--- src/rtl/serial_frame_transmitter.sv ---
// serial_frame_transmitter
// Parallel-in, serial-out frame transmitter. A WIDTH-bit word accepted through
// the load/ready handshake is sent on tx as a start bit (0), the data bits
// LSB-first, an optional even-parity bit and a stop bit (1). Every bit is held
// for CLKS_PER_BIT clocks. All state changes on the falling edge of clk.
// Build option: define SER_TX_PARITY_EN to insert the parity bit after the data.
module serial_frame_transmitter #(
    parameter int WIDTH        = 8,
    parameter int CLKS_PER_BIT = 4
) (
    input  logic             clk,
    input  logic             rst,
    input  logic [WIDTH-1:0] data_in,
    input  logic             load,
    output logic             ready,
    output logic             tx,
    output logic             busy,
    output logic             done
);

    localparam int CNT_W = (CLKS_PER_BIT > 1) ? $clog2(CLKS_PER_BIT) : 1;
    localparam int BIT_W = (WIDTH > 1) ? $clog2(WIDTH) : 1;
    localparam logic [CNT_W-1:0] CNT_LAST = CNT_W'(CLKS_PER_BIT - 1);
    localparam logic [BIT_W-1:0] BIT_LAST = BIT_W'(WIDTH - 1);

    typedef enum logic [2:0] {
        IDLE,
        START,
        DATA,
`ifdef SER_TX_PARITY_EN
        PARITY,
`endif
        STOP
    } state_t;

    state_t             state;
    logic [CNT_W-1:0]   cycle_cnt;
    logic [BIT_W-1:0]   bit_cnt;
    logic [WIDTH-1:0]   shift_reg;
    logic [WIDTH-1:0]   shifted;
`ifdef SER_TX_PARITY_EN
    logic               parity_bit;
`endif

    // Next contents of the shift register once the current data bit is finished
    always_comb begin
        shifted = shift_reg >> 1;
    end

    // Frame sequencer: accepts a word, times each bit and drives the registered outputs
    always_ff @(negedge clk or posedge rst) begin
        if (rst) begin
            state     <= IDLE;
            cycle_cnt <= '0;
            bit_cnt   <= '0;
            shift_reg <= '0;
            tx        <= 1'b1;
            ready     <= 1'b1;
            busy      <= 1'b0;
            done      <= 1'b0;
`ifdef SER_TX_PARITY_EN
            parity_bit <= 1'b0;
`endif
        end else begin
            done <= 1'b0;
            if (state == IDLE) begin
                if (load) begin
                    shift_reg <= data_in;
`ifdef SER_TX_PARITY_EN
                    parity_bit <= ^data_in;
`endif
                    state     <= START;
                    tx        <= 1'b0;
                    ready     <= 1'b0;
                    busy      <= 1'b1;
                    cycle_cnt <= '0;
                    bit_cnt   <= '0;
                end
            end else if (cycle_cnt != CNT_LAST) begin
                cycle_cnt <= cycle_cnt + 1'b1;
            end else begin
                cycle_cnt <= '0;
                case (state)
                    START: begin
                        state <= DATA;
                        tx    <= shift_reg[0];
                    end
                    DATA: begin
                        if (bit_cnt == BIT_LAST) begin
                            bit_cnt <= '0;
`ifdef SER_TX_PARITY_EN
                            state <= PARITY;
                            tx    <= parity_bit;
`else
                            state <= STOP;
                            tx    <= 1'b1;
`endif
                        end else begin
                            shift_reg <= shifted;
                            tx        <= shifted[0];
                            bit_cnt   <= bit_cnt + 1'b1;
                        end
                    end
`ifdef SER_TX_PARITY_EN
                    PARITY: begin
                        state <= STOP;
                        tx    <= 1'b1;
                    end
`endif
                    STOP: begin
                        state <= IDLE;
                        tx    <= 1'b1;
                        ready <= 1'b1;
                        busy  <= 1'b0;
                        done  <= 1'b1;
                    end
                    default: begin
                        state <= IDLE;
                        tx    <= 1'b1;
                        ready <= 1'b1;
                        busy  <= 1'b0;
                    end
                endcase
            end
        end
    end

endmodule

--- config.mk ---
export PLATFORM = asap7
export DESIGN_NAME = serial_frame_transmitter
export DESIGN_NICKNAME = d
export VERILOG_FILES = /design/src/rtl/serial_frame_transmitter.sv
export SDC_FILE = /design/constraint.sdc
export NUM_CORES = 1
export LEC_CHECK = 0
export ABC_AREA = 1
export CORE_UTILIZATION = 40
export CORNER = BC
export DETAILED_ROUTE_END_ITERATION = 8
export DONT_BUFFER_PORTS = 1
export PLACE_DENSITY = 0.62
export SLEW_MARGIN = 5
export SYNTH_ARGS = -nofsm -noshare
export SYNTH_HDL_FRONTEND = slang
export SYNTH_SLANG_ARGS = --single-unit
--- constraint.sdc ---
# times in ps, capacitances in fF
create_clock -name clk -period 180 [get_ports clk]
set_input_delay 54 -clock clk [delete_from_list [all_inputs] [get_ports clk]]
set_output_delay 54 -clock clk [all_outputs]
set_load 1 [all_outputs]
==> results.tsv, run 1 <==
metric	value	unit
area grow syn2layout	28.9	%
All-Layer GR Usage	5.20	%
Die ar.	83.3	sq um
Ports	15	
share of cells above drive strength 1	31.5	%
Worst setup EP type	primary output	
Root Driver	BUFx2	
DPL Wire Length	249	um
setup tns final	-342	ps
DR WL M3	170	um
CTS Buffer Depth	2	
Initial Utilization	40.9	%
Final Util	52.8	%
largest stage delay on the critical path	44	ps
failing checks	setup timing	
Buf/Inv on CP	1	
Rel. slew slack	84.7	%
Yosys reg bits	19	
vias per std cell	5.12	
commonest non-fill, non-tap cell in the layout	INVx1	
nets	209	
fin. max-slew vios	0	
number of port buffers	0	
PD cells	51400	nW/um^2
Post-Synthesis Cells	140	
share of total power in combinational logic	67.5	%
Hold Crit Depth	1	
worst-path fanout max	2	
register area share after synthesis	35.4	%
Hold WS	39.2	ps
yosys warns	1	
Crit path arrival time	189	ps
P_sw	0.701	mW
Sequential Power Share	21.9	%
CTS tree	built	
CTS buffer count	3	
critical path, cell by cell	INVx1	
DRC Markers	0	
drt pass-1 iters	2	
CP required	126	ps
unrepaired setup endpoints after global routing	true	
Leakage	14.1	nW
Slew @ Worst Pin	49.0	ps
mean post-synth cell area	0.145	sq um
Seq. cell area	7.20	sq um
Clock transition at path regs	10	ps
grt ovf	0	
Die Height	9.13	um
M2 wire length	109	um
area occupied by multi-input gates	11.7	sq um
VDD IR max	0.00844	V
Ant. Diodes	0	
hold crit path type	register to register	
commonest non-fill, non-tap cells in the layout	INVx1 (40), DFFASRHQNx1 (19), TIEHIx1 (19), OAI21x1 (15), BUFx3 (15)	
M4 wire len	28	um
DRT antenna net count	0	
skew final	4.39	ps
vias	1275	
vias in the first global route	1349	
Sink Count	19	
Worst-Skew Late Latency	45	ps
Tot Pwr	1.35	mW
first-pass GRT wire length	572	um
max reg flops	8	
R2R depth	6	
fillers	273	
Crit Path Class	register to primary output	
gpl congestion	0.484	
startpoint types	register	
Setup violations, final	17	
critical path's top delay family	flip-flops	
Max-cap violations	0	
Critical Path Stages	1	
fin area	26.2	sq um
Mapped Area	20.3	sq um
Routed WL	323	um
Critical Path Slowest Stage Cell	DFFASRHQNx1	
P_int	0.645	mW
Clk pwr share	10.6	%
area of the core	49.7	sq um
Iteration-0 DRC Markers	38	
final worst slack	-63.1	ps
largest net degree at the start of global routing	20	
synth unique cells	23	
Wirelength per Cell	1.30	um
die width	9.13	um
Switching Fraction	52.1	%
# H-tree levels	1	
final hold vios	0	
status	finished with violations	
Post-DP Area	23.6	sq um
row count	26	
==> routing by layer <==
layer	GRT usage, %	vias up	part of all wire, %
M7	0	-	0
M4	2.78	21	8.7
M2	10.3	673	34
M1	-	522	-
M3	10.3	59	53
M5	2.15	0	4.6
M6	0	0	0
==> what timing repair did <==
item | in CTS | in global routing
hold buffers | 0 | 0
gates resized for setup | 13 | 1
gates cloned | 2 | 0
pin swaps | 2 | 2
setup endpoints to repair | 16 | 16
setup buffers | 1 | 1
==> worst reg2reg max path, delay by kind of cell, from the launching register on <==
kind	cells	stage delay, ps
buffers and inverters	1	24
AND/OR/NAND/NOR	5	85
flip-flops	1	59
==> path summary, 6_finish.rpt <==
| check | from | slack (ps) | end |
|---|---|---|---|
| worst max-delay path | busy | -63 | busy |
| worst min-delay path | shift_reg[7] | 39 | shift_reg[7] |
| worst max register to register | state[0] | -4 | shift_reg[2] |
| worst min register to register | shift_reg[7] | 39 | shift_reg[7] |
| max in group asynchronous | rst | 54 | bit_cnt[2] |
| min in group asynchronous | rst | 89 | shift_reg[0] |
==> Yosys cell counts, drive strengths merged <==
cell type / n / area (sq um)
OA21: 3 / 0.306
DFFASRHQN: 19 / 7.20
AND3: 2 / 0.175
AND2: 1 / 0.0875
OAI21: 15 / 1.75
NOR2: 7 / 0.671
AO21: 3 / 0.262
NAND2: 25 / 2.77
XNOR2: 2 / 0.321
INV: 27 / 1.28
TIEHI: 1 / 0.0437
AOI21: 11 / 1.28
NAND3: 16 / 2.70
NOR3: 1 / 0.160
BUF: 7 / 1.31
==> power by group through the flow <==
stage                     logic [mW]  clock network (mW)  registers [mW]
after global placement         0.795              0.0331           0.297
after global routing           0.948               0.159           0.299
after CTS                      0.905               0.145           0.295
after detailed placement       0.801              0.0331           0.298
after floorplan                0.725              0.0331           0.285
final                          0.908               0.143           0.294
==> cell families after synthesis <==
kind of cell / after synthesis / synth area share, %
other: 1 / 0.215
buffers and inverters: 34 / 12.8
XOR/XNOR: 2 / 1.58
AND/OR/NAND/NOR: 52 / 32.3
AO/OA/AOI/OAI: 32 / 17.7
flip-flops: 19 / 35.4
==> cell type report <==
type                    instances  area share, %
clock inverters                20           3.34
repair buffers                 23           9.46
inverters                      26           4.90
repair inverters                1          0.334
well taps                      52           5.79
flip-flops and latches         19           27.5
multi-input cells              86           44.7
tie cells                      19           3.17
clock buffers                   3          0.835
==> through the flow <==
stage / instances / worst slack, ps
after CTS: 248 / -62.9
after global placement: 223 / -47.4
after floorplan: 158 / -47.3
after detailed placement: 223 / -49.4
final: 249 / -63.1
after global routing: 249 / -69.3
Power figures use the tool's default switching activity.
==> inputs of run 2 (changes only) <==
--- a/config.mk
+++ b/config.mk
@@ -6,11 +6,11 @@
 export NUM_CORES = 1
 export LEC_CHECK = 0
 export ABC_AREA = 1
-export CORE_UTILIZATION = 40
+export CORE_UTILIZATION = 46
 export CORNER = BC
 export DETAILED_ROUTE_END_ITERATION = 8
 export DONT_BUFFER_PORTS = 1
-export PLACE_DENSITY = 0.62
+export PLACE_DENSITY = 0.68
 export SLEW_MARGIN = 5
 export SYNTH_ARGS = -nofsm -noshare
 export SYNTH_HDL_FRONTEND = slang
==> results.tsv, run 2 (synthesis results as in run 1) <==
metric	value	unit	change
Sink Count	19		unchanged
DR WL M3	168	um	-1.2%
CTS buffer count	3		unchanged
Rel. slew slack	82.8	%	-1.8 points
Post-DP Area	22.9	sq um	-2.8%
grt ovf	0		unchanged
vias per std cell	5.48		+7.1%
fin area	25.6	sq um	-2.4%
Ports	15		unchanged
Max-cap violations	0		unchanged
Routed WL	320	um	-0.93%
largest net degree at the start of global routing	13		-35%
drt pass-1 iters	2		unchanged
share of cells above drive strength 1	30.2	%	-1.3 points
DRT antenna net count	0		unchanged
Hold WS	39.2	ps	+0.0204 ps
Die ar.	74.8	sq um	-10%
max reg flops	8		unchanged
unrepaired setup endpoints after global routing	true		
Crit Path Class	register to primary output		
Iteration-0 DRC Markers	32		-16%
Tot Pwr	1.31	mW	-2.4%
first-pass GRT wire length	561	um	-1.9%
number of port buffers	0		unchanged
failing checks	setup timing		
All-Layer GR Usage	5.86	%	+0.66 points
Clock transition at path regs	10	ps	about the same
area grow syn2layout	25.8	%	
skew final	4.62	ps	+0.230 ps
nets	204		-2.4%
Worst-Skew Late Latency	46	ps	about the same
post-route insts no fill	240		-3.6%
# H-tree levels	1		unchanged
PD cells	51400	nW/um^2	about the same
CTS Buffer Depth	2		unchanged
Initial Utilization	47.6	%	+6.7 points
vias	1316		+3.2%
CP required	126	ps	about the same
DPL Wire Length	240	um	-3.6%
Final Util	59.9	%	+7.1 points
commonest non-fill, non-tap cells in the layout	INVx1 (39), DFFASRHQNx1 (19), TIEHIx1 (19), OAI21x1 (15), NAND2x1 (13)		
row count	24		-7.7%
Worst setup EP type	primary output		
final hold vios	0		unchanged
area of the core	42.7	sq um	-14%
DRC Markers	0		unchanged
Ant. Diodes	0		unchanged
Slew @ Worst Pin	54.9	ps	+5.89 ps
Wirelength per Cell	1.33	um	+2.8%
vias in the first global route	1355		+0.44%
Die Height	8.65	um	-5.3%
Buf/Inv on CP	1		unchanged
M2 wire length	106	um	-2.8%
M4 wire len	26	um	-7.1%
fin. max-slew vios	0		unchanged
commonest non-fill, non-tap cell in the layout	INVx1		
CTS Hold Bufs	0		unchanged
final worst slack	-62.8	ps	+0.257 ps
Setup violations, final	13		-4
largest stage delay on the critical path	42	ps	about the same
critical path, cell by cell	INVx1		
gpl congestion	0.480		-0.91%
startpoint types	register		
Crit path arrival time	189	ps	about the same
worst-path fanout max	2		unchanged
CTS tree	built		
Leakage	13.5	nW	-3.9%
Post-Place Cells	214		-4.0%
hold crit path type	register to register		
Root Driver	BUFx2		
status	finished with violations		
critical path's top delay family	flip-flops		
die width	8.65	um	-5.3%
VDD IR max	0.0127	V	+50%
Critical Path Slowest Stage Cell	DFFASRHQNx1		
[run 2: final timing paths]
kind                         startpoint            to  slack [ps]  depth (start not counted)
max in group asynchronous           rst  shift_reg[7]          60                          2
max                                busy          busy         -63                          1
min                        shift_reg[7]  shift_reg[7]          39                          1
min in group asynchronous           rst            tx          86                          1
min reg2reg                shift_reg[7]  shift_reg[7]          39                          1
max reg2reg                    state[0]      state[1]           2                          6
[run 2: layout make-up]
cell class,instances,area (sq um)
timing repair inverter,1,0.0729
fill,215,17.1
tap,48,1.40
multi-input combinational,86,11.7
sequential,19,7.20
timing repair buffer,18,1.92
inverter,26,1.30
clock inverter,20,0.904
tie,19,0.831
clock buffer,3,0.219
[run 2: timing repair]
action | CTS | global route
resized for setup | 12 | 2
pin swaps | 10 | 9
gates cloned | 2 | 0
setup buffers | 1 | 1
setup endpoints to repair | 13 | 13
[run 2: routing by layer]
layer  share of wire [%]  track usage [%]
M2                    33             10.7
M3                    53             12.1
M4                   8.1             2.40
M5                   5.6             3.53
M6                     0                0
M7                     0                0
[run 2: metrics by stage]
stage                     setup TNS [ps]  worst slack [ps]
after floorplan                     -685             -47.3
after global placement              -722             -49.9
after detailed placement            -739             -51.1
after CTS                           -297             -64.2
after global routing                -314             -69.1
final                               -290             -62.8
[run 2: power breakdown]
part           leakage [nW]  total (mW)  switching (mW)  internal (mW)
logic                  10.9       0.870           0.541          0.328
clock network         0.489       0.149          0.0989         0.0503
registers              2.10       0.295          0.0607          0.234
==> inputs of run 3 (changes only) <==
--- a/config.mk
+++ b/config.mk
@@ -6,11 +6,11 @@
 export NUM_CORES = 1
 export LEC_CHECK = 0
 export ABC_AREA = 1
-export CORE_UTILIZATION = 46
+export CORE_UTILIZATION = 53
 export CORNER = BC
 export DETAILED_ROUTE_END_ITERATION = 8
 export DONT_BUFFER_PORTS = 1
-export PLACE_DENSITY = 0.68
+export PLACE_DENSITY = 0.76
 export SLEW_MARGIN = 5
 export SYNTH_ARGS = -nofsm -noshare
 export SYNTH_HDL_FRONTEND = slang
==> results.tsv, run 3 (synthesis results as in run 1) <==
metric	value	unit	change
final hold vios	0		unchanged
Sink Count	19		unchanged
largest net degree at the start of global routing	20		+7
Leakage	14.4	nW	+6.2%
DRT antenna net count	0		unchanged
gpl congestion	0.459		-4.4%
PD cells	52700	nW/um^2	+2.5%
Clock transition at path regs	11	ps	about the same
share of cells above drive strength 1	31.3	%	+1.1 points
reg-to-reg setup timing slack	-1	ps	-4 ps
# H-tree levels	1		unchanged
Die ar.	67.1	sq um	-10%
skew final	3.99	ps	-0.627 ps
Max-cap violations	0		unchanged
startpoint types	register		
area occupied by multi-input gates	11.6	sq um	-1.1%
Critical Path Stages	1		unchanged
commonest non-fill, non-tap cells in the layout	INVx1 (40), DFFASRHQNx1 (19), TIEHIx1 (19), OAI21x1 (15), BUFx3 (15)		
commonest non-fill, non-tap cell in the layout	INVx1		
area grow syn2layout	28.6	%	
r2r endpoint	bit_cnt[2]		
Worst-Skew Late Latency	45	ps	about the same
worst slack, placed	-50.9	ps	+0.232 ps
Crit Path Class	register to primary output		
CTS Hold Bufs	0		unchanged
vias per std cell	5.48		-0.15%
Worst setup EP type	primary output		
first-pass GRT wire length	588	um	+4.8%
All-Layer GR Usage	6.85	%	+0.99 points
drt pass-1 iters	2		unchanged
CP required	126	ps	about the same
fin. max-slew vios	0		unchanged
VDD IR max	0.0161	V	+27%
Die Height	8.19	um	-5.3%
Hold WS	39.4	ps	+0.180 ps
critical path's top delay family	flip-flops		
fillers	181		-16%
Ports	15		unchanged
CTS tree	built		
Critical Path Slowest Stage Cell	DFFASRHQNx1		
Rel. slew slack	85.2	%	+2.3 points
max reg flops	8		unchanged
CTS Buffer Depth	2		unchanged
unrepaired setup endpoints after global routing	true		
CTS buffer count	3		unchanged
Routed WL	345	um	+7.8%
DPL Wire Length	246	um	+2.4%
number of port buffers	0		unchanged
Root Driver	BUFx2		
vias	1325		+0.68%
die width	8.19	um	-5.3%
R2R depth	6		unchanged
area of the core	36.6	sq um	-14%
DRC Markers	0		unchanged
failing checks	setup timing		
Seq. cell area	7.20	sq um	unchanged
Critical Path Sink	busy		
Worst Setup SP	busy		
hold path start	shift_reg[7]		
nets	210		+2.9%
Initial Utilization	55.6	%	+8.0 points
row count	22		-8.3%
Ant. Diodes	0		unchanged
worst-path fanout max	2		unchanged
grt ovf	0		unchanged
Wirelength per Cell	1.43	um	+6.9%
reg2reg start	state[1]		
Slew @ Worst Pin	47.4	ps	-7.50 ps
critical path, cell by cell	INVx1		
Buf/Inv on CP	1		unchanged
Crit path arrival time	188	ps	about the same
hold crit path type	register to register		
largest stage delay on the critical path	42	ps	about the same
Setup violations, final	19		+6
Iteration-0 DRC Markers	32		unchanged
final worst slack	-61.9	ps	+0.909 ps
vias in the first global route	1422		+4.9%
status	finished with violations		
-- run 3: cell count changes in the layout (fill, tap and decap cells not counted), sizes merged --
cell	change
BUF	+6
-- run 3: worst min path at each step --
stage                               to  cells after the start
after global placement    shift_reg[7]                      1
after detailed placement  shift_reg[7]                      1
final                     shift_reg[7]                      1
after CTS                 shift_reg[7]                      1
after floorplan                   busy                      1
after global routing      shift_reg[7]                      1
-- run 3: per-stage QoR --
stage / power [mW] / instances / TNS (ps) / instance area [sq um] / util, %
after floorplan: 1.04 / 158 / -685 / 21.3 / -
after global placement: 1.08 / 211 / -736 / 22.9 / 62.7
after detailed placement: 1.09 / 211 / -759 / 22.9 / 62.7
after CTS: 1.31 / 238 / -345 / 25.4 / 69.4
after global routing: 1.44 / 242 / -363 / 26.1 / 71.5
final: 1.38 / 242 / -349 / 26.1 / 71.5
-- run 3: cell type report --
| cell class | count | share of cell area (%) |
|---|---|---|
| Sequential cell | 19 | 27.6 |
| Inverter | 26 | 4.96 |
| Clock buffer | 3 | 0.837 |
| Clock inverter | 20 | 3.35 |
| Timing Repair Buffer | 24 | 10.5 |
| Timing Repair inverter | 1 | 0.446 |
| Multi-Input combinational cell | 86 | 44.3 |
| Tap cell | 44 | 4.91 |
| Tie cell | 19 | 3.18 |
-- run 3: repair_timing --
item | 4_1_cts | 5_1_grt
pin swaps | 9 | 18
gates cloned | 1 | 0
setup buffers | 4 | 4
endpoints found under the setup margin | 13 | 17
gates resized for setup | 13 | 6
-- run 3: report_power, final --
part           internal [mW]  switching, mW  total (mW)  leakage, nW
logic                  0.379          0.562       0.941         11.8
registers              0.234         0.0566       0.291         2.10
clock network         0.0482         0.0972       0.145        0.457
-- run 3: metal layers --
layer / up-vias / part of all wire (%) / wire [um] / global-route usage (%)
M1: 525 / - / - / -
M2: 712 / 31 / 107 / 12.9
M3: 68 / 55 / 191 / 14.7
M4: 20 / 9.0 / 31 / 2.58
M5: 0 / 4.3 / 15 / 3.41
M6: 0 / 0 / 0 / 0
M7: - / 0 / 0 / 0
